This run uses the ASAP7 PDK with modified .lib files. The gates' delay, capacitance and power values were changed, so the results differ from those of the original ASAP7. The other PDK files (.lef, .gds, wire RC) are unchanged.

===== src/rtl/square_seq_if.sv =====
// Result stream for square_seq: one (x, x^2) pair per valid/ready handshake.
// The producer drives valid and data; the consumer drives ready.
interface square_seq_if #(
    parameter int W = 4
);
    logic           out_valid;
    logic           out_ready;
    logic [W-1:0]   x_out;
    logic [2*W-1:0] sq_out;

    modport master (
        output out_valid,
        output x_out,
        output sq_out,
        input  out_ready
    );

    modport slave (
        input  out_valid,
        input  x_out,
        input  sq_out,
        output out_ready
    );
endinterface


===== src/rtl/square_seq.sv =====
// Streams x^2 for x = x_first .. x_last (wrapping), built incrementally
// with (x+1)^2 = x^2 + 2x + 1 so no multiplier is needed.
module square_seq #(
    parameter int W = 4
) (
    input  logic         clk,
    input  logic         rst,
    input  logic         start,
    input  logic [W-1:0] x_first,
    input  logic [W-1:0] x_last,
    output logic         busy,
    output logic         done,
    square_seq_if.master res
);

    typedef enum logic [1:0] {
        IDLE = 2'd0,
        SEED = 2'd1,
        RUN  = 2'd2,
        DONE = 2'd3
    } state_t;

    state_t         state;
    state_t         state_nx;
    logic [W-1:0]   x;
    logic [2*W-1:0] sq;
    logic [W-1:0]   lo;
    logic [W-1:0]   hi;
    logic [2*W-1:0] sq_step;
    logic           at_lo;
    logic           at_hi;
    logic           hs;

    // The odd term 2x+1 is just x shifted left with a 1 in the LSB.
    assign sq_step = sq + {{(W-1){1'b0}}, x, 1'b1};
    assign at_lo   = (x == lo);
    assign at_hi   = (x == hi);
    assign hs      = (state == RUN) && res.out_ready;

    // State register.
    always_ff @(posedge clk or negedge rst) begin
        if (!rst) begin
            state <= IDLE;
        end else begin
            state <= state_nx;
        end
    end

    // Next-state logic: seed walks up from zero, run emits until x_last.
    always_comb begin
        state_nx = state;
        unique case (state)
            IDLE: if (start) state_nx = SEED;
            SEED: if (at_lo) state_nx = RUN;
            RUN:  if (hs && at_hi) state_nx = DONE;
            DONE: state_nx = IDLE;
            default: state_nx = IDLE;
        endcase
    end

    // Outputs decoded from the registered state and datapath.
    always_comb begin
        res.out_valid = (state == RUN);
        res.x_out     = x;
        res.sq_out    = sq;
        busy          = (state != IDLE);
        done          = (state == DONE);
    end

    // Datapath: bound latching and the incremental square recurrence.
    always_ff @(posedge clk or negedge rst) begin
        if (!rst) begin
            x  <= '0;
            sq <= '0;
            lo <= '0;
            hi <= '0;
        end else begin
            unique case (state)
                IDLE: begin
                    if (start) begin
                        lo <= x_first;
                        hi <= x_last;
                        x  <= '0;
                        sq <= '0;
                    end
                end
                SEED: begin
                    if (!at_lo) begin
                        x  <= x + 1'b1;
                        sq <= sq_step;
                    end
                end
                RUN: begin
                    if (hs && !at_hi) begin
                        x  <= x + 1'b1;
                        sq <= sq_step;
                    end
                end
                default: begin
                end
            endcase
        end
    end

endmodule

===== src/flat_wrapper.sv =====
// flat-port wrapper written by rule: the top's interface ports become plain ports
module square_seq_flat 
#(
    parameter int W = 4
)
  (clk, rst, start, x_first, x_last, busy, done, res_out_valid, res_x_out, res_sq_out, res_out_ready);
  square_seq_if #(.W(W)) res_i ();
  input  logic clk;
  input  logic rst;
  input  logic start;
  input  logic [W-1:0] x_first;
  input  logic [W-1:0] x_last;
  output logic busy;
  output logic done;
  output wire logic [$bits(res_i.out_valid)-1:0] res_out_valid;
  output wire logic [$bits(res_i.x_out)-1:0] res_x_out;
  output wire logic [$bits(res_i.sq_out)-1:0] res_sq_out;
  input wire logic [$bits(res_i.out_ready)-1:0] res_out_ready;
  assign res_out_valid = res_i.out_valid;
  assign res_x_out = res_i.x_out;
  assign res_sq_out = res_i.sq_out;
  assign res_i.out_ready = res_out_ready;
  square_seq #(.W(W)) u_core (.clk(clk), .rst(rst), .start(start), .x_first(x_first), .x_last(x_last), .busy(busy), .done(done), .res(res_i));
endmodule

===== config.mk =====
export PLATFORM = asap7
export DESIGN_NAME = square_seq_flat
export DESIGN_NICKNAME = d
export VERILOG_FILES = /design/src/rtl/square_seq_if.sv /design/src/rtl/square_seq.sv /design/src/flat_wrapper.sv
export SDC_FILE = /design/constraint.sdc
export NUM_CORES = 1
export LEC_CHECK = 0
export BUFFER_PORTS_ARGS = -buffer_cell BUFx3_ASAP7_75t_R
export CAP_MARGIN = 20
export CORE_MARGIN = 2
export CORE_UTILIZATION = 46
export CORNER = WC
export DETAILED_ROUTE_END_ITERATION = 8
export GPL_TIMING_DRIVEN = 1
export PLACE_DENSITY = 0.74
export SKIP_LAST_GASP = 1
export SYNTH_ARGS = -nofsm -noshare
export SYNTH_HDL_FRONTEND = slang
export SYNTH_SLANG_ARGS = --single-unit
export WC_NLDM_LIB_FILES = /design/modified/asap7sc7p5t_AO_RVT_SS_nldm_211120.lib /design/modified/asap7sc7p5t_INVBUF_RVT_SS_nldm_220122.lib /design/modified/asap7sc7p5t_OA_RVT_SS_nldm_211120.lib /design/modified/asap7sc7p5t_SIMPLE_RVT_SS_nldm_211120.lib /design/modified/asap7sc7p5t_SEQ_RVT_SS_nldm_220123.lib

===== constraint.sdc =====
# times in ps, capacitances in fF
create_clock -name clk -period 1560 [get_ports clk]
set_clock_uncertainty 5 [all_clocks]
set_input_delay 312 -clock clk [delete_from_list [all_inputs] [get_ports clk]]
set_output_delay 312 -clock clk [all_outputs]
set_load 2 [all_outputs]

===== asap7_excerpts/config.mk =====
# Some lines of asap7/config.mk
# The design's config.mk overrides what is set with ?=.
export DONT_USE_CELLS          = *x1p*_ASAP7* *xp*_ASAP7*
export DONT_USE_CELLS          += SDF* ICG*
export IO_PLACER_H             ?= M4
export IO_PLACER_V             ?= M5
export MIN_ROUTING_LAYER       ?= M2
export MIN_CLK_ROUTING_LAYER   ?= M4
export MAX_ROUTING_LAYER       ?= M7

===== asap7_excerpts/tech.lef =====
# Some lines of asap7/lef/asap7_tech_1x_201209.lef
LAYER M2
  TYPE ROUTING ;
  DIRECTION HORIZONTAL ;
  WIDTH 0.018 ;
  PITCH 0.045 0.036 ;
END M2
LAYER M3
  TYPE ROUTING ;
  DIRECTION VERTICAL ;
  PITCH 0.036 ;
  WIDTH 0.018 ;
END M3
LAYER M4
  TYPE ROUTING ;
  DIRECTION HORIZONTAL ;
  PITCH 0.048 ;
  WIDTH 0.024 ;
END M4
LAYER M5
  TYPE ROUTING ;
  DIRECTION VERTICAL ;
  PITCH 0.048 ;
  WIDTH 0.024 ;
END M5
LAYER M6
  TYPE ROUTING ;
  DIRECTION HORIZONTAL ;
  PITCH 0.064 ;
  WIDTH 0.032 ;
END M6
LAYER M7
  TYPE ROUTING ;
  DIRECTION VERTICAL ;
  PITCH 0.064 ;
  WIDTH 0.032 ;
  TYPE ROUTING ;
  DIRECTION VERTICAL ;
END M7
# Some lines of asap7/lef/asap7sc7p5t_28_R_1x_220121a.lef
SITE asap7sc7p5t
  CLASS CORE ;
  SIZE 0.054 BY 0.270 ;
END asap7sc7p5t

===== asap7_excerpts/setRC.tcl =====
# Some lines of asap7/setRC.tcl
# kohm/um and fF/um, for estimates until the routed wires are extracted.
set_layer_rc -layer M2 -resistance 4.62311E-02 -capacitance 1.84542E-01
set_layer_rc -layer M3 -resistance 3.63251E-02 -capacitance 1.53955E-01
set_layer_rc -layer M4 -resistance 2.03083E-02 -capacitance 1.89434E-01
set_layer_rc -layer M5 -resistance 1.93005E-02 -capacitance 1.71593E-01
set_layer_rc -layer M6 -resistance 1.18619E-02 -capacitance 1.76146E-01
set_layer_rc -layer M7 -resistance 1.25311E-02 -capacitance 1.47030E-01
set_wire_rc -signal -resistance 3.23151E-02 -capacitance 1.73323E-01
set_wire_rc -clock -resistance 5.13971E-02 -capacitance 1.44549E-01

===== asap7_excerpts/modified/cells.lib =====
/* modified .lib (not the original values) */
/* Excerpt of the modified library that the flow read. It holds, for a selection of cell families,
   the type with the most instances after synthesis (run 1). Some cells of the worst setup path
   after layout (run 1) are included. Delay tables are given for some arcs of that path, cut to the
   rows and columns near its slews and loads. The other tables are samples, cut to their first index
   points. All files have the units and conditions of the first. Everything else is left out. */
/* /design/modified/asap7sc7p5t_AO_RVT_SS_nldm_211120.lib (modified) */
library (asap7sc7p5t_AO_RVT_SS_nldm_211120) {
  delay_model : table_lookup;
  capacitive_load_unit (1,ff);
  leakage_power_unit : "1pW";
  time_unit : "1ps";
  voltage_unit : "1V";
  nom_voltage : 0.63;
  lu_table_template (delay_template_7x7_x1) {
    variable_1 : input_net_transition;
    variable_2 : total_output_net_capacitance;
  }
  power_lut_template (power_template_7x7_x1) {
    variable_1 : input_transition_time;
    variable_2 : total_output_net_capacitance;
  }
  cell (AO21x1_ASAP7_75t_R) {
    area : 0.08748;
    leakage_power () {
      value : 1116.9;
    }
    pin (Y) {
      direction : output;
      function : "(A1 * A2) + (B)";
      timing () {
        related_pin : "A1";
        timing_sense : positive_unate;
        timing_type : combinational;
        cell_rise (delay_template_7x7_x1) {
          index_1 ("5, 10, 20");
          index_2 ("0.72, 1.44, 2.88");
          values ( \
            "30.663, 37.1879, 49.2093", \
            "32.2321, 38.7609, 50.7805", \
            "35.267, 41.7531, 53.7767" \
          );
        }
      }
      internal_power () {
        related_pin : "B";
        when : "(!A1 * !A2)";
        rise_power (power_template_7x7_x1) {
          index_1 ("5, 10, 20");
          index_2 ("0.72, 1.44, 2.88");
          values ( \
            "0.0776134, 0.0801594, 0.0821052", \
            "0.0753652, 0.0780098, 0.0801394", \
            "0.0712316, 0.0735715, 0.0762211" \
          );
        }
      }
    }
    pin (A1) {
      direction : input;
      capacitance : 0.596827;
    }
    pin (A2) {
      direction : input;
      capacitance : 0.612772;
    }
    pin (B) {
      direction : input;
      capacitance : 0.613804;
    }
  }
}
/* /design/modified/asap7sc7p5t_INVBUF_RVT_SS_nldm_220122.lib (modified) */
library (asap7sc7p5t_INVBUF_RVT_SS_nldm_211120) {
  lu_table_template (delay_template_7x7_x1) {
    variable_1 : input_net_transition;
    variable_2 : total_output_net_capacitance;
  }
  cell (BUFx2_ASAP7_75t_R) {
    area : 0.0729;
    leakage_power () {
      value : 2828.85;
    }
    pin (Y) {
      direction : output;
      function : "A";
    }
    pin (A) {
      direction : input;
      capacitance : 0.45585;
    }
  }
  cell (BUFx3_ASAP7_75t_R) {
    area : 0.08748;
    pin (Y) {
      direction : output;
      function : "A";
      timing () {
        related_pin : "A";
        timing_sense : positive_unate;
        timing_type : combinational;
        cell_rise (delay_template_7x7_x1) {
          index_1 ("20, 40, 80");
          index_2 ("1.44, 2.88, 5.76");
          values ( \
            "21.1716, 24.0841, 29.3061", \
            "26.4019, 29.348, 34.5464", \
            "33.9693, 37.0369, 42.3727" \
          );
        }
      }
    }
    pin (A) {
      direction : input;
      capacitance : 0.528936;
    }
  }
  cell (INVx1_ASAP7_75t_R) {
    area : 0.04374;
    leakage_power () {
      value : 707.158;
    }
    pin (Y) {
      direction : output;
      function : "!A";
      timing () {
        related_pin : "A";
        timing_sense : negative_unate;
        timing_type : combinational;
        cell_rise (delay_template_7x7_x1) {
          index_1 ("80, 160, 320");
          index_2 ("1.44, 2.88, 5.76, 11.52");
          values ( \
            "46.0819, 63.9027, 90.2893, 137.373", \
            "61.2621, 86.1627, 123.163, 176.442", \
            "80.9004, 114.697, 166.81, 241.125" \
          );
        }
      }
    }
    pin (A) {
      direction : input;
      capacitance : 0.613492;
    }
  }
}
/* /design/modified/asap7sc7p5t_OA_RVT_SS_nldm_211120.lib (modified) */
library (asap7sc7p5t_OA_RVT_SS_nldm_211120) {
  lu_table_template (delay_template_7x7_x1) {
    variable_1 : input_net_transition;
    variable_2 : total_output_net_capacitance;
  }
  cell (OA211x2_ASAP7_75t_R) {
    area : 0.11664;
    leakage_power () {
      value : 2783.45;
    }
    pin (Y) {
      direction : output;
      function : "(A1 * B * C) + (A2 * B * C)";
      timing () {
        related_pin : "A1";
        timing_sense : positive_unate;
        timing_type : combinational;
        cell_rise (delay_template_7x7_x1) {
          index_1 ("5, 10");
          index_2 ("1.44, 2.88, 5.76");
          values ( \
            "38.9689, 45.6892, 56.9383", \
            "40.398, 47.1018, 58.3645" \
          );
        }
      }
    }
    pin (A1) {
      direction : input;
      capacitance : 0.547547;
    }
    pin (A2) {
      direction : input;
      capacitance : 0.582498;
    }
    pin (B) {
      direction : input;
      capacitance : 0.44158;
    }
    pin (C) {
      direction : input;
      capacitance : 0.453939;
    }
  }
}
/* /design/modified/asap7sc7p5t_SIMPLE_RVT_SS_nldm_211120.lib (modified) */
library (asap7sc7p5t_SIMPLE_RVT_SS_nldm_211120) {
  lu_table_template (delay_template_7x7_x1) {
    variable_1 : input_net_transition;
    variable_2 : total_output_net_capacitance;
  }
  power_lut_template (power_template_7x7_x1) {
    variable_1 : input_transition_time;
    variable_2 : total_output_net_capacitance;
  }
  cell (AND2x2_ASAP7_75t_R) {
    area : 0.08748;
    leakage_power () {
      value : 1648.68;
    }
    pin (Y) {
      direction : output;
      function : "(A * B)";
      timing () {
        related_pin : "A";
        timing_sense : positive_unate;
        timing_type : combinational;
        cell_rise (delay_template_7x7_x1) {
          index_1 ("80, 160, 320");
          index_2 ("1.44, 2.88, 5.76");
          values ( \
            "49.704, 56.1893, 67.4931", \
            "61.5535, 68.3349, 79.8959", \
            "77.2307, 84.6376, 96.7358" \
          );
        }
      }
    }
    pin (A) {
      direction : input;
      capacitance : 0.496721;
    }
    pin (B) {
      direction : input;
      capacitance : 0.544331;
    }
  }
  cell (MAJx2_ASAP7_75t_R) {
    area : 0.13122;
    leakage_power () {
      value : 3524.75;
    }
    pin (Y) {
      direction : output;
      function : "(A * B) + (A * C) + (B * C)";
      timing () {
        related_pin : "A";
        timing_sense : positive_unate;
        timing_type : combinational;
        cell_rise (delay_template_7x7_x1) {
          index_1 ("5, 10");
          index_2 ("1.44, 2.88");
          values ( \
            "43.1256, 51.1353", \
            "45.2001, 53.1876" \
          );
        }
      }
    }
    pin (A) {
      direction : input;
      capacitance : 0.483616;
    }
    pin (B) {
      direction : input;
      capacitance : 0.91022;
    }
    pin (C) {
      direction : input;
      capacitance : 0.76788;
    }
  }
  cell (NAND2x1_ASAP7_75t_R) {
    area : 0.08748;
    leakage_power () {
      value : 887.313;
    }
    pin (Y) {
      direction : output;
      function : "(!A) + (!B)";
      timing () {
        related_pin : "A";
        timing_sense : negative_unate;
        timing_type : combinational;
        cell_rise (delay_template_7x7_x1) {
          index_1 ("5, 10");
          index_2 ("0.72, 1.44");
          values ( \
            "16.1529, 21.2748", \
            "17.9272, 23.0931" \
          );
        }
      }
    }
    pin (A) {
      direction : input;
      capacitance : 0.924899;
    }
    pin (B) {
      direction : input;
      capacitance : 0.924444;
    }
  }
  cell (NOR2x1_ASAP7_75t_R) {
    area : 0.08748;
    leakage_power () {
      value : 1311.95;
    }
    pin (Y) {
      direction : output;
      function : "(!A * !B)";
      timing () {
        related_pin : "A";
        timing_sense : negative_unate;
        timing_type : combinational;
        cell_rise (delay_template_7x7_x1) {
          index_1 ("5, 10");
          index_2 ("0.72, 1.44, 2.88");
          values ( \
            "15.4786, 20.6402, 30.8508", \
            "17.2902, 22.4902, 32.7427" \
          );
        }
      }
      internal_power () {
        related_pin : "B";
        rise_power (power_template_7x7_x1) {
          index_1 ("5, 10");
          index_2 ("0.72, 1.44");
          values ( \
            "0.150413, 0.152602", \
            "0.14638, 0.149006" \
          );
        }
      }
    }
    pin (A) {
      direction : input;
      capacitance : 1.02482;
    }
    pin (B) {
      direction : input;
      capacitance : 1.04166;
    }
  }
  cell (OR2x2_ASAP7_75t_R) {
    area : 0.08748;
    leakage_power () {
      value : 2718.55;
    }
    pin (Y) {
      direction : output;
      function : "(A) + (B)";
      timing () {
        related_pin : "A";
        timing_sense : positive_unate;
        timing_type : combinational;
        cell_rise (delay_template_7x7_x1) {
          index_1 ("5, 10");
          index_2 ("1.44, 2.88, 5.76");
          values ( \
            "33.1309, 39.87, 52.0672", \
            "35.5225, 42.2553, 54.4909" \
          );
        }
      }
    }
    pin (A) {
      direction : input;
      capacitance : 0.487225;
    }
    pin (B) {
      direction : input;
      capacitance : 0.501426;
    }
  }
  cell (TIEHIx1_ASAP7_75t_R) {
    area : 0.04374;
    leakage_power () {
      value : 1.24137;
    }
    pin (H) {
      direction : output;
      function : "1";
    }
  }
  cell (XNOR2x2_ASAP7_75t_R) {
    area : 0.16038;
    leakage_power () {
      value : 3411.16;
    }
    pin (Y) {
      direction : output;
      function : "(A * B) + (!A * !B)";
      timing () {
        related_pin : "A";
        timing_sense : positive_unate;
        timing_type : combinational;
        when : "B";
        cell_rise (delay_template_7x7_x1) {
          index_1 ("5, 10, 20");
          index_2 ("1.44, 2.88, 5.76");
          values ( \
            "23.5249, 27.8664, 35.3678", \
            "24.5012, 28.8443, 36.3464", \
            "26.4254, 30.7605, 38.265" \
          );
        }
      }
    }
    pin (A) {
      direction : input;
      capacitance : 1.07361;
    }
    pin (B) {
      direction : input;
      capacitance : 1.02196;
    }
  }
}
/* /design/modified/asap7sc7p5t_SEQ_RVT_SS_nldm_220123.lib (modified) */
library (asap7sc7p5t_SEQ_RVT_SS_nldm_220123) {
  lu_table_template (delay_template_7x7) {
    variable_1 : input_net_transition;
    variable_2 : total_output_net_capacitance;
  }
  power_lut_template (passive_power_template_7x1) {
    variable_1 : input_transition_time;
  }
  cell (DFFASRHQNx1_ASAP7_75t_R) {
    area : 0.37908;
    leakage_power () {
      value : 2722.99;
    }
    pin (QN) {
      direction : output;
      function : "IQN";
      timing () {
        related_pin : "CLK";
        timing_sense : non_unate;
        timing_type : rising_edge;
        cell_fall (delay_template_7x7) {
          index_1 ("40, 80");
          index_2 ("1.44, 2.88, 5.76, 11.52");
          values ( \
            "98.0486, 111.693, 131.403, 162.811", \
            "108.659, 122.304, 142.034, 173.447" \
          );
        }
      }
    }
    pin (CLK) {
      direction : input;
      capacitance : 0.416623;
      internal_power () {
        when : "(!D * !RESETN * !SETN * !QN)";
        rise_power (passive_power_template_7x1) {
          index_1 ("5, 10");
          values ( \
            "0.180428, 0.179092" \
          );
        }
      }
    }
    pin (D) {
      direction : input;
      capacitance : 0.506699;
    }
    pin (RESETN) {
      direction : input;
      capacitance : 0.675864;
    }
    pin (SETN) {
      direction : input;
      capacitance : 0.985354;
    }
    ff (IQN,IQNN) {
      clear : "!SETN";
      clocked_on : "CLK";
      next_state : "!D";
      preset : "!RESETN";
    }
  }
}

# results with the modified .lib
Word-level counts from Yosys, hierarchy flattened
Index checks and enable logic that the tools add are counted.
{"block": "totals", "reg_bits": 22, "inputBits": 12, "wordCells": 39}
{"block": "classes", "add_sub_neg": 2, "n_eq_ne": 10, "muxes": 12, "n_reduce_logical": 10}
{"op": "8-bit two-way mux", "n": 3}
{"op": "8-bit one-hot mux with 3 select lines", "n": 1}
{"op": "4-bit two-way mux", "n": 3}
{"op": "4-bit one-hot mux with 3 select lines", "n": 1}
{"op": "8-bit by 5-bit adder with 8-bit output", "n": 1}
{"op": "4-bit == test", "n": 2}
{"op": "2-bit one-hot mux with 4 select lines", "n": 1}
{"op": "2-bit two-way mux", "n": 3}
{"op": "2-bit by 1-bit != test with 1-bit output, second input constant", "n": 3}
{"op": "4-bit by 1-bit adder with 4-bit output, second input constant", "n": 1}
{"op": "2-bit == test, second input constant", "n": 2}
{"op": "2-bit != test, second input constant", "n": 2}
{"op": "4-bit AND reduction", "n": 1}
{"op": "1-bit logical AND", "n": 3}
{"op": "3-bit AND reduction", "n": 1}
{"op": "3-bit nonzero test", "n": 1}
{"op": "2-bit by 1-bit == test with 1-bit output, second input constant", "n": 1}
{"op": "2-bit zero test", "n": 1}
{"op": "2-bit AND reduction", "n": 1}
{"op": "2-bit nonzero test", "n": 1}
{"op": "1-bit zero test", "n": 1}

Depth between registers and ports, before layout
Gate-level depths: netlist (run 1).
{"block": "depth", "depth_word": 5, "ltp_mapped": 8, "depth_no_buf": 7}

Worst setup path after synthesis (run 1)
Ideal clock, no wire load.
{"block": "synth_timing", "path_type": "in2reg", "startpoint": "input port start", "endpoint": "register u_core.sq[2] (netlist: u_core.res.sq_out[2])", "setup_ps": 37.1, "arrival_time_ps": 548.6, "t_required_ps": 1517.9, "slack_ps": 969.2, "path_stages": 7, "path_cell_list": "INVx1 -> AND2x2 -> OR3x1 -> BUFx2 -> AO21x1 -> BUFx3 -> OAI22x1"}
{"block": "synth_via", "elab_chain_len": 2}
{"item": "start, declared", "line": "flat_wrapper.sv:10", "rtl": "input logic start;"}
{"item": "2-bit != test (no line)"}
{"item": "4-bit AND reduction (no line)"}
{"item": "end signal, assigned", "line": "square_seq.sv:90", "rtl": "sq <= sq_step;"}
{"item": "end signal, assigned", "line": "square_seq.sv:96", "rtl": "sq <= sq_step;"}
{"item": "end, declared", "line": "square_seq.sv:26", "rtl": "logic [2*W-1:0] sq;"}
Every way passes these cells.
A chain may end at the register's enable or synchronous reset.

Final worst setup path (run 1)
{"block": "layout_timing", "startpoint": "register u_core.state[1]", "endpoint": "output port res_out_valid"}
{"block": "layout_via", "elab_chain_len": 1}
{"item": "start, declared", "line": "square_seq.sv:23", "rtl": "state_t state;"}
{"item": "start signal, assigned", "line": "square_seq.sv:45", "rtl": "state <= state_nx;"}
{"item": "2-bit == test", "line": "square_seq.sv:63", "rtl": "res.out_valid = (state == RUN);"}
{"item": "end, declared", "line": "flat_wrapper.sv:15", "rtl": "output wire logic [$bits(res_i.out_valid)-1:0] res_out_valid;"}
Every way passes these cells.

Use of the excerpt's cells after synthesis (run 1)
{"cell": "DFFASRHQNx1", "n": 22, "area_um2": 8.340}
{"cell": "INVx1", "n": 15, "area_um2": 0.656}
{"cell": "AO21x1", "n": 14, "area_um2": 1.225}
{"cell": "NOR2x1", "n": 14, "area_um2": 1.225}
{"cell": "BUFx2", "n": 10, "area_um2": 0.729}
{"cell": "OA211x2", "n": 7, "area_um2": 0.816}
{"cell": "AND2x2", "n": 7, "area_um2": 0.612}
{"cell": "XNOR2x2", "n": 6, "area_um2": 0.962}
{"cell": "NAND2x1", "n": 6, "area_um2": 0.525}
{"cell": "OR2x2", "n": 6, "area_um2": 0.525}
{"cell": "MAJx2", "n": 4, "area_um2": 0.525}
{"cell": "BUFx3", "n": 1, "area_um2": 0.087}
{"cell": "TIEHIx1", "n": 1, "area_um2": 0.044}
{"cell": "other types (23)", "n": 45, "area_um2": 6.022}
{"cell": "total", "n": 158, "area_um2": 22.293}

Slew, load and delay along the final worst setup path (run 1)
With extracted wires. A load is pins plus wire; the timer also models wire resistance, so a delay can differ from the table's value at that load.
{"block": "layout_launch", "path_type": "reg2out", "launch_clock_arrival_ps": 56.2}
{"cell": "DFFASRHQNx1", "arc": "CLK to QN", "edges": "rise to fall", "wire_delay_in_ps": 0.0, "input_transition_ps": 50.3, "output_load_fF": 5.42, "cell_delay_ps": 131.6, "out_arrival_ps": 187.9}
{"cell": "INVx1", "arc": "A to Y", "edges": "fall to rise", "wire_delay_in_ps": 0.3, "input_transition_ps": 82.9, "output_load_fF": 3.79, "cell_delay_ps": 73.1, "out_arrival_ps": 261.3}
{"cell": "AND2x2", "arc": "A to Y", "edges": "rise to rise", "wire_delay_in_ps": 0.2, "input_transition_ps": 93.8, "output_load_fF": 4.45, "cell_delay_ps": 64.3, "out_arrival_ps": 325.8}
{"cell": "BUFx3", "arc": "A to Y", "edges": "rise to rise", "wire_delay_in_ps": 0.4, "input_transition_ps": 46.7, "output_load_fF": 2.46, "cell_delay_ps": 29.6, "out_arrival_ps": 355.8}
{"block": "layout_path_end", "arrival_time_ps": 356.2, "t_required_ps": 1243.0, "slack_ps": 886.8}

# results with the modified .lib
==> results of run 1 <==
==> power by group <==
group          internal [mW]  leakage, nW  switching, mW
Combinational         0.0307          213         0.0371
Clock                0.00173         5.30        0.00418
Sequential            0.0192         34.6         0.0106
Total                 0.0516          253         0.0518
==> flip-flops by register name, indices dropped and copies added, names as in the netlist <==
signal,count
u_core.res.x_out,4
u_core.state,2
u_core.hi,4
u_core.lo,4
u_core.res.sq_out,8
==> layout make-up <==
class / count / area, µm²
Timing Repair Buffer: 27 / 2.36
Clock buffer: 3 / 0.219
Fill cell: 256 / 20.2
Tie cell: 22 / 0.962
Inverter: 15 / 0.656
Tap cell: 50 / 1.46
Clock inverter: 1 / 0.0729
Multi-Input combinational cell: 106 / 12.0
Sequential cell: 22 / 8.34
==> metal layers <==
metal | GRT usage | up-vias | part of all wire
M1 | - | 584 | -
M2 | 0.0940 | 859 | 0.37
M3 | 0.0921 | 74 | 0.51
M4 | 0.0152 | 21 | 0.066
M5 | 0.0166 | 0 | 0.048
M6 | 0 | 0 | 0
M7 | 0 | - | 0
==> metrics by stage <==
stage                     cell area, µm²  setup WS (ps)
final                               26.1            887
after detailed placement            25.8            864
after CTS                           26.1            889
after global routing                26.1            876
after floorplan                     23.2            969
after global placement              25.8            870
==> layout by cell type (no fill, tap or decap), types with 2 or more instances in the layout <==
cell,n
AND2x2,7
AND3x1,2
AND5x1,2
AO21x1,14
AO221x1,2
AO31x2,2
AOI21x1,3
BUFx2,3
BUFx3,27
DFFASRHQNx1,22
INVx1,15
MAJx2,4
NAND2x1,6
NOR2x1,14
OA211x2,7
OAI21x1,5
OAI22x1,4
OR2x2,6
OR3x1,6
TIEHIx1,22
XNOR2x2,6
XOR2x2,4
==> logic make-up (layout without fill, tap and decap cells) <==
logic type / Yosys count / in the layout / synth area share
AOI/OAI and AO/OA: 42 / 42 / 0.228
xor gates and xnor gates: 11 / 11 / 0.0798
adders and majority gates: 5 / 5 / 0.0327
buffers and inverters: 29 / 46 / 0.0844
DFF: 22 / 22 / 0.374
other: 1 / 22 / 0.00196
and+or+nand+nor: 48 / 48 / 0.199
==> how the worst max path moves through the flow <==
stage | startpoint | end | slack [ps] | cells after the start
after detailed placement | start | u_core.res.sq_out[4]$_DFFE_PN0P_ | 864 | 6
after CTS | u_core.state[1]$_DFFE_PN0P_ | res_out_valid | 889 | 3
after global routing | u_core.state[1]$_DFFE_PN0P_ | res_out_valid | 876 | 3
final | u_core.state[1]$_DFFE_PN0P_ | res_out_valid | 887 | 3
after global placement | start | u_core.res.sq_out[2]$_DFFE_PN0P_ | 870 | 6
after floorplan | start | u_core.res.sq_out[2]$_DFFE_PN0P_ | 969 | 7
==> worst register-to-register path, stage delays in order (launching register included) <==
cell and delay [ps]:
DFFASRHQNx1 146, INVx1 79, FAx1 83, MAJx2 88, OA211x2 63, NOR2x1 28
AND5x1 71, AO21x1 34
==> impl_metrics.tcl, run 1 <==
set metrics [dict create \
    synthDistinctLibCells 36 \
    ant_nets 0 \
    gr-usage-all-layers 0.0450 \
    grt_pass1_vias 1457 \
    die_w_um 11.0 \
    cts_setup_buffers 0 \
    cts_resized 0 \
    syn_to_final_growth_pct 17.1 \
    p_per_area_nw_per_um2 3970 \
    crit_arrival_ps 356 \
    hold_class "reg2reg" \
    crit_path_end_kind "output port" \
    diodes 0 \
    yosys.area.top_type "DFFASRHQNx1" \
    rows 25 \
    die_area_um2 120 \
    dp_hpwl_um 345 \
    htree_levels 1 \
    cts.sinks 22 \
    root_buffer "BUFx2" \
    start_kind "register" \
    drive_gt1_frac 0.362 \
    layout.cells.non_filler 246 \
    ir_drop_mv 0.887 \
    io_buffer_count 26 \
    drcViolationCount 0 \
    worstSetupPathType "reg2out" \
    fmax_mhz 1490 \
    path_cells "INVx1, AND2x2, BUFx3" \
    syn_area_um2 22.3 \
    critical-path-top-delay-family "flip-flops" \
    fin_hold_ws_ps 84.4 \
    via_count 1538 \
    clk_latency_ps 56 \
    finalHoldViolCount 0 \
    grt_max_degree 23 \
    initial_utilization 0.482 \
    routabilityCongestion 0.517 \
    drt-wirelength-per-cell_um 1.80 \
    yosysWarnings 1 \
    drv_cap 0 \
    nets 210 \
    ctsHoldBuffers 0 \
    rsz0062_at_grt "false" \
    path_clk_slew_ps 50 \
    synth.area.top_cells "DFFASRHQNx1 37%, AO21x1 5.5%, NOR2x1 5.5%" \
    design.core.area_um2 46.3 \
    wl_m3_um 226 \
    wl_m2_um 164 \
    drt-vias-per-instance 6.25 \
    finalSetupViolCount 0 \
    r2r_slack_ps 940 \
    m4_length_um 29 \
    holdPathStages 1 \
    utilization 0.564 \
    dp_cells 242 \
    fin_total_pwr_mw 0.104 \
    drt_iter0_markers 12 \
    cp.required_ps 1243 \
    clock_path_buffers 2 \
    totalWireLength_um 442 \
    grt_pass1_wl_um 722 \
    report.final.slew_viol_count 0 \
    min_to "u_core.res.sq_out[6]$_DFFE_PN0P_" \
    period_share 0.432 \
    reg2reg_from "u_core.res.x_out[0]$_DFFE_PN0P_" \
    tightest_slew_ps 160 \
    cp_slowest_cell "DFFASRHQNx1" \
    synthCells 158 \
    yosys.area.top_type_share 0.374 \
    fin_setup_tns_ps 0 \
    critPathMaxStageDelay_ps 132 \
    netlist_top_cells_count "22 x DFFASRHQNx1, 15 x INVx1, 14 x AO21x1, 14 x NOR2x1, 10 x BUFx2" \
    fin_crit_ps 673 \
    ys_ff_latch 22 \
    cp_num_buf_inv 2 \
    die_h_um 11.0 \
    dr.pass1.iters 4 \
    io_pins 27 \
    synthMostInstantiatedCell "DFFASRHQNx1" \
    leakagePower_nw 253 \
    ys_seq_area_frac 0.374 \
    outcome "completed" \
    synth.avg_cell_area_um2 0.141 \
    synthArstFlopShare 1.00 \
    synth_flop_cell "DFFASRHQNx1" \
    grt_overflow 0 \
    crit_fanout 7 \
    worstHoldStart "u_core.res.sq_out[6]$_DFFE_PN0P_" \
    reg2reg_depth 7 \
    rr_endpoint "u_core.res.sq_out[7]$_DFFE_PN0P_" \
    cts_tree "built" \
    relSlewSlack 0.499 \
    numCtsBuffers 3 \
]
Note: power is estimated with default switching activity, not from simulation.
==> inputs of run 2 (changes only) <==
==> constraint.sdc (replaced) <==
# times in ps, capacitances in fF
create_clock -name clk -period 660 [get_ports clk]
set_clock_uncertainty 5 [all_clocks]
set_input_delay 132 -clock clk [delete_from_list [all_inputs] [get_ports clk]]
set_output_delay 132 -clock clk [all_outputs]
set_load 2 [all_outputs]
# results with the modified .lib
==> run 2 against run 1 <==
  * Sequential power is 120% higher
  * Global-route usage hardly changed
  * Critical path depth is 2 higher
  * Non-clock buffer count is 3 higher
  * Combinational power is 150% higher
  * Clock-buffer cell count is 1 higher
  * Die area stayed put
  * Worst hold slack worse by 21 ps
  * Cell count is 1.2% higher
  * Final area is 1.2% higher
  * Total power is 140% higher
  * Largest cell class unchanged
==> impl_metrics.tcl, run 2 (synthesis results as in run 1) <==
set metrics [dict create \
    outcome "completed" \
    rsz0062_at_grt "false" \
    via_count 1551 \
    ctsHoldBuffers 0 \
    utilization 0.570 \
    relSlewSlack 0.502 \
    critical-path-top-delay-family "compound AO/OA/AOI/OAI gates" \
    htree_levels 1 \
    clock_path_buffers 2 \
    gr-usage-all-layers 0.0449 \
    io_buffer_count 26 \
    hold_class "in2async" \
    drt-vias-per-instance 6.23 \
    totalWireLength_um 440 \
    fin_area_um2 26.4 \
    initial_utilization 0.482 \
    drcViolationCount 0 \
    syn_to_final_growth_pct 18.4 \
    report.final.slew_viol_count 0 \
    p_per_area_nw_per_um2 9440 \
    crit_arrival_ps 575 \
    finalSetupViolCount 0 \
    root_buffer "BUFx2" \
    path_cells "XOR2x2, OR4x1, AO21x1, AO33x2, AOI21x1" \
    start_kind "register" \
    place_area_um2 26.1 \
    place_ws_ps 111 \
    grt_pass1_vias 1505 \
    cts_tree "built" \
    nets 213 \
    drv_cap 0 \
    cts_resized 0 \
    finalHoldViolCount 0 \
    fin_crit_ps 555 \
    cp.required_ps 680 \
    tightest_slew_ps 159 \
    crit_path_end_kind "register" \
    drt-wirelength-per-cell_um 1.77 \
    final_common_cell "BUFx3" \
    design.core.area_um2 46.3 \
    worstSetupPathType "reg2reg" \
    grt_pass1_wl_um 710 \
    cts_setup_buffers 0 \
    n_fill_cell 246 \
    diodes 0 \
    routabilityCongestion 0.527 \
    critPathMaxStageDelay_ps 142 \
    period_share 0.841 \
    numCtsBuffers 3 \
    rows 25 \
    cts.sinks 22 \
    io_pins 27 \
    die_area_um2 120 \
    fin_hold_ws_ps 63.6 \
    drt_iter0_markers 55 \
    drive_gt1_frac 0.372 \
    cp_num_buf_inv 0 \
    die_w_um 11.0 \
    ir_drop_mv 2.32 \
    crit_fanout 9 \
    layout_setup_ws_ps 105 \
    dr.pass1.iters 2 \
    dp_hpwl_um 359 \
    ant_nets 0 \
    leakagePower_nw 262 \
    cp_slowest_cell "DFFASRHQNx1" \
    largest_register_ffs 8 \
    mostFrequentLayoutCells "30 x BUFx3, 22 x DFFASRHQNx1, 22 x TIEHIx1" \
    r2r_slack_ps 105 \
    clk_latency_ps 54 \
    path_clk_slew_ps 45 \
    grt_max_degree 23 \
    die_h_um 11.0 \
    fmax_mhz 1800 \
    fin_setup_tns_ps 0 \
    grt_overflow 0 \
]
[run 2: cell types whose count changed in the layout (fill, tap and decap cells not counted)]
cell / previous run / this run
INVx3: 1 / 0
BUFx3: 27 / 30
BUFx4f: 0 / 1
[run 2: power by group]
part | total, mW | leakage, nW | internal (mW) | switching [mW]
clock | 0.0148 | 7.07 | 0.00571 | 0.00909
combinational | 0.168 | 220 | 0.0754 | 0.0924
sequential | 0.0664 | 34.6 | 0.0453 | 0.0210
[run 2: metal layers]
layer | vias to the layer above | GRT usage | routed length [µm]
M6 | 0 | 0 | 0
M5 | 2 | 0.0132 | 17
M2 | 872 | 0.0868 | 162
M7 | - | 0 | 0
M3 | 64 | 0.0987 | 228
M4 | 23 | 0.0175 | 31
M1 | 590 | - | -
[run 2: worst paths after layout]
| path | startpoint | to | cells after the start |
|---|---|---|---|
| setup / recovery | u_core.res.x_out[3]$_DFFE_PN0P_ | u_core.res.x_out[1]$_DFFE_PN0P_ | 5 |
| hold / removal | rst | u_core.hi[2]$_DFFE_PN0P_ | 1 |
| setup reg to reg | u_core.res.x_out[3]$_DFFE_PN0P_ | u_core.res.x_out[1]$_DFFE_PN0P_ | 5 |
| hold reg to reg | u_core.res.sq_out[6]$_DFFE_PN0P_ | u_core.res.sq_out[6]$_DFFE_PN0P_ | 1 |
| max in group asynchronous | rst | u_core.res.sq_out[3]$_DFFE_PN0P_ | 1 |
| min in group clk | u_core.res.sq_out[6]$_DFFE_PN0P_ | u_core.res.sq_out[6]$_DFFE_PN0P_ | 1 |
[run 2: stage by stage]
stage               cells  total power [mW]
CTS                   249             0.250
detailed placement    245             0.235
floorplan             179             0.211
global route          249             0.260
finish                249             0.249
global placement      245             0.232
[run 2: area by class of cell]
| cell class | count | area [µm²] | share of cell area |
|---|---|---|---|
| Timing Repair Buffer | 30 | 2.62 | 0.0994 |
| Sequential cell | 22 | 8.34 | 0.316 |
| Multi-Input combinational cell | 106 | 12.0 | 0.456 |
| Tie cell | 22 | 0.962 | 0.0364 |
| Tap cell | 50 | 1.46 | 0.0552 |
| Inverter | 15 | 0.656 | 0.0248 |
| Clock buffer | 4 | 0.335 | 0.0127 |
==> inputs of run 3 (changes only) <==
--- a/config.mk
+++ b/config.mk
@@ -5,6 +5,7 @@
 export SDC_FILE = /design/constraint.sdc
 export NUM_CORES = 1
 export LEC_CHECK = 0
+export ABC_AREA = 1
 export BUFFER_PORTS_ARGS = -buffer_cell BUFx3_ASAP7_75t_R
 export CAP_MARGIN = 20
 export CORE_MARGIN = 2
@@ -12,7 +13,7 @@
 export CORNER = WC
 export DETAILED_ROUTE_END_ITERATION = 8
 export GPL_TIMING_DRIVEN = 1
-export PLACE_DENSITY = 0.74
+export PLACE_DENSITY = 0.76
 export SKIP_LAST_GASP = 1
 export SYNTH_ARGS = -nofsm -noshare
 export SYNTH_HDL_FRONTEND = slang
==> constraint.sdc (replaced) <==
# times in ps, capacitances in fF
create_clock -name clk -period 480 [get_ports clk]
set_clock_uncertainty 5 [all_clocks]
set_input_delay 96 -clock clk [delete_from_list [all_inputs] [get_ports clk]]
set_output_delay 96 -clock clk [all_outputs]
set_load 2 [all_outputs]
# results with the modified .lib
==> run 3 against run 2 <==
  * Synthesized cell count rose by 2.5%
  * Maximum frequency rose by 24%
  * Via count fell by 9.9%
  * Register-to-register slack got worse by 72 ps
  * Final area rose by 7.7%
  * Worst hold slack got worse by 36 ps
  * Critical path type unchanged
  * Total power rose by 5.5%
  * Sequential share of layout area fell by 2.3 points
  * Setup slack got worse by 72 ps
  * Clock-buffer cell count did not move
  * Largest cell class unchanged
==> impl_metrics.tcl, run 3 <==
set metrics [dict create \
    grt_pass1_vias 1326 \
    netlist_top_cells_count "23 x NAND2x1, 22 x DFFASRHQNx1, 15 x INVx1" \
    dp_hpwl_um 310 \
    synthDistinctLibCells 24 \
    path_clk_slew_ps 46 \
    yosys.area.top_type "DFFASRHQNx1" \
    synth.avg_cell_area_um2 0.149 \
    rows 26 \
    io_pins 27 \
    nets 228 \
    synth_flop_cell "DFFASRHQNx1" \
    r2r_slack_ps 32 \
    fin_setup_tns_ps 0 \
    synthMostInstantiatedCell "NAND2x1" \
    fin_area_um2 28.4 \
    crit_arrival_ps 474 \
    crit_fanout 3 \
    yosysWarnings 1 \
    period_share 0.933 \
    die_area_um2 126 \
    grt_max_degree 23 \
    cts_resized 0 \
    largest_register_ffs 8 \
    grt_overflow 0 \
    cp.required_ps 506 \
    startpoint "u_core.res.sq_out[1]$_DFFE_PN0P_" \
    ant_nets 0 \
    report.final.slew_viol_count 0 \
    layout_setup_ws_ps 32.3 \
    tightest_slew_ps 173 \
    start_kind "register" \
    finalSetupViolCount 0 \
    synth.area.top_cells "DFFASRHQNx1 35%, NAND2x1 8.3%, XOR2x2 8.0%" \
    crit_path_end_kind "register" \
    via_count 1398 \
    gr-usage-all-layers 0.0373 \
    place_area_um2 28.0 \
    crit_end "u_core.res.sq_out[7]$_DFFE_PN0P_" \
    drcViolationCount 0 \
    mostFrequentLayoutCells "38 x BUFx3, 23 x NAND2x1, 22 x DFFASRHQNx1, 22 x TIEHIx1, 15 x INVx1" \
    dr.pass1.iters 2 \
    cp.depth 9 \
    totalWireLength_um 363 \
    relSlewSlack 0.458 \
    numCtsBuffers 3 \
    htree_levels 1 \
    synthArstFlopShare 1.00 \
    cts_tree "built" \
    drv_cap 0 \
    yosys.area.top_type_share 0.346 \
    drt_iter0_markers 18 \
    reg2reg_from "u_core.res.sq_out[1]$_DFFE_PN0P_" \
    syn_to_final_growth_pct 17.9 \
    design.core.area_um2 50.4 \
    initial_utilization 0.479 \
    root_buffer "BUFx2" \
    finalHoldViolCount 0 \
    reg2reg_depth 9 \
    cp_slowest_cell "DFFASRHQNx1" \
    routabilityCongestion 0.528 \
    fmax_mhz 2230 \
    path_cells "INVx1, FAx1, INVx1, NAND3x1, NOR2x1, OAI21x1, XOR2x2, NAND2x1, OAI21x1" \
    hold_class "in2async" \
    syn_area_um2 24.1 \
    io_buffer_count 26 \
    ys_ff_latch 22 \
    rr_endpoint "u_core.res.sq_out[7]$_DFFE_PN0P_" \
    ir_drop_mv 2.10 \
    ys_seq_area_frac 0.346 \
    drt-vias-per-instance 5.26 \
    cts.sinks 22 \
    worstSetupPathType "reg2reg" \
    leakagePower_nw 339 \
    utilization 0.564 \
    cp_num_buf_inv 2 \
    die_h_um 11.2 \
    critPathMaxStageDelay_ps 93 \
    drt-wirelength-per-cell_um 1.36 \
    final_common_cell "BUFx3" \
    critical-path-top-delay-family "simple AND/OR/NAND/NOR gates" \
    grt_pass1_wl_um 618 \
    outcome "completed" \
    clock_path_buffers 2 \
    place_ws_ps 19.4 \
    die_w_um 11.2 \
    diodes 0 \
    clk_latency_ps 54 \
    p_per_area_nw_per_um2 9250 \
    fin_crit_ps 448 \
    drive_gt1_frac 0.407 \
    rsz0062_at_grt "false" \
    synthCells 162 \
]
## run 3: cell count changes in the layout (fill, tap and decap cells not counted), sizes merged, moves of 6 or more
cell   before  now
NAND2       6   27
OR2         6    0
XOR2        5   18
OR3         6    0
BUF        34   42
OA211       7    0
INV        15   21
OAI21       5   13
OA21        1   12
AO21       14    0
## run 3: through the flow
step           hold WS, ps  std cells  power, mW
2_1_floorplan         63.9        183      0.227
3_3_place_gp          77.6        261      0.243
3_5_place_dp          79.8        261      0.245
4_1_cts               28.5        265      0.265
5_1_grt               25.9        266      0.276
6_report              27.5        266      0.263
## run 3: final cells by class
cell class,instances,area [µm²]
clock buffer,4,0.335
fill,278,22.0
inverter,21,1.06
multi-input combinational,107,12.9
sequential,22,8.34
tap,52,1.52
tie,22,0.962
timing repair buffer,38,3.32
## run 3: worst min path at each step
stage | to | slack [ps]
after global placement | u_core.res.sq_out[6]$_DFFE_PN0P_ | 78
after global routing | u_core.res.sq_out[4]$_DFFE_PN0P_ | 26
after detailed placement | u_core.res.sq_out[6]$_DFFE_PN0P_ | 80
final | u_core.state[1]$_DFFE_PN0P_ | 27
after floorplan | u_core.hi[0]$_DFFE_PN0P_ | 64
after CTS | u_core.res.x_out[3]$_DFFE_PN0P_ | 28
## run 3: worst reg2reg max path: stages, from the launching register on
cell and delay [ps]:
DFFASRHQNx1 93, INVx1 43, FAx1 72, INVx1 39, NAND3x1 46, NOR2x1 38
OAI21x1 26, XOR2x2 28, NAND2x1 14, OAI21x1 21
## run 3: report_power, final
group	leakage, nW	internal, mW	total (mW)	switching [mW]
combinational	298	0.0678	0.173	0.105
sequential	33.9	0.0506	0.0689	0.0183
clock	7.07	0.00785	0.0207	0.0129
total	339	0.126	0.263	0.136
## run 3: per-layer routing
metal,up-vias,wire length (µm),GRT usage
M6,0,0,0
M7,-,0,0
M5,0,14,0.0135
M3,55,172,0.0748
M1,569,-,-
M2,755,156,0.0826
M4,19,19,0.0103
## run 3: cells by family after synthesis
family,after synthesis,synth area share
compound gates,33,0.158
xor+xnor,20,0.137
fa+ha+maj,1,0.00846
buf+inv,32,0.118
flops,22,0.346
other cells,1,0.00181
simple gates,53,0.231
## run 3: what timing repair did
item,in CTS,in global routing
setup buffers,0,1
hold buffers,0,0
setup endpoints to repair,0,2
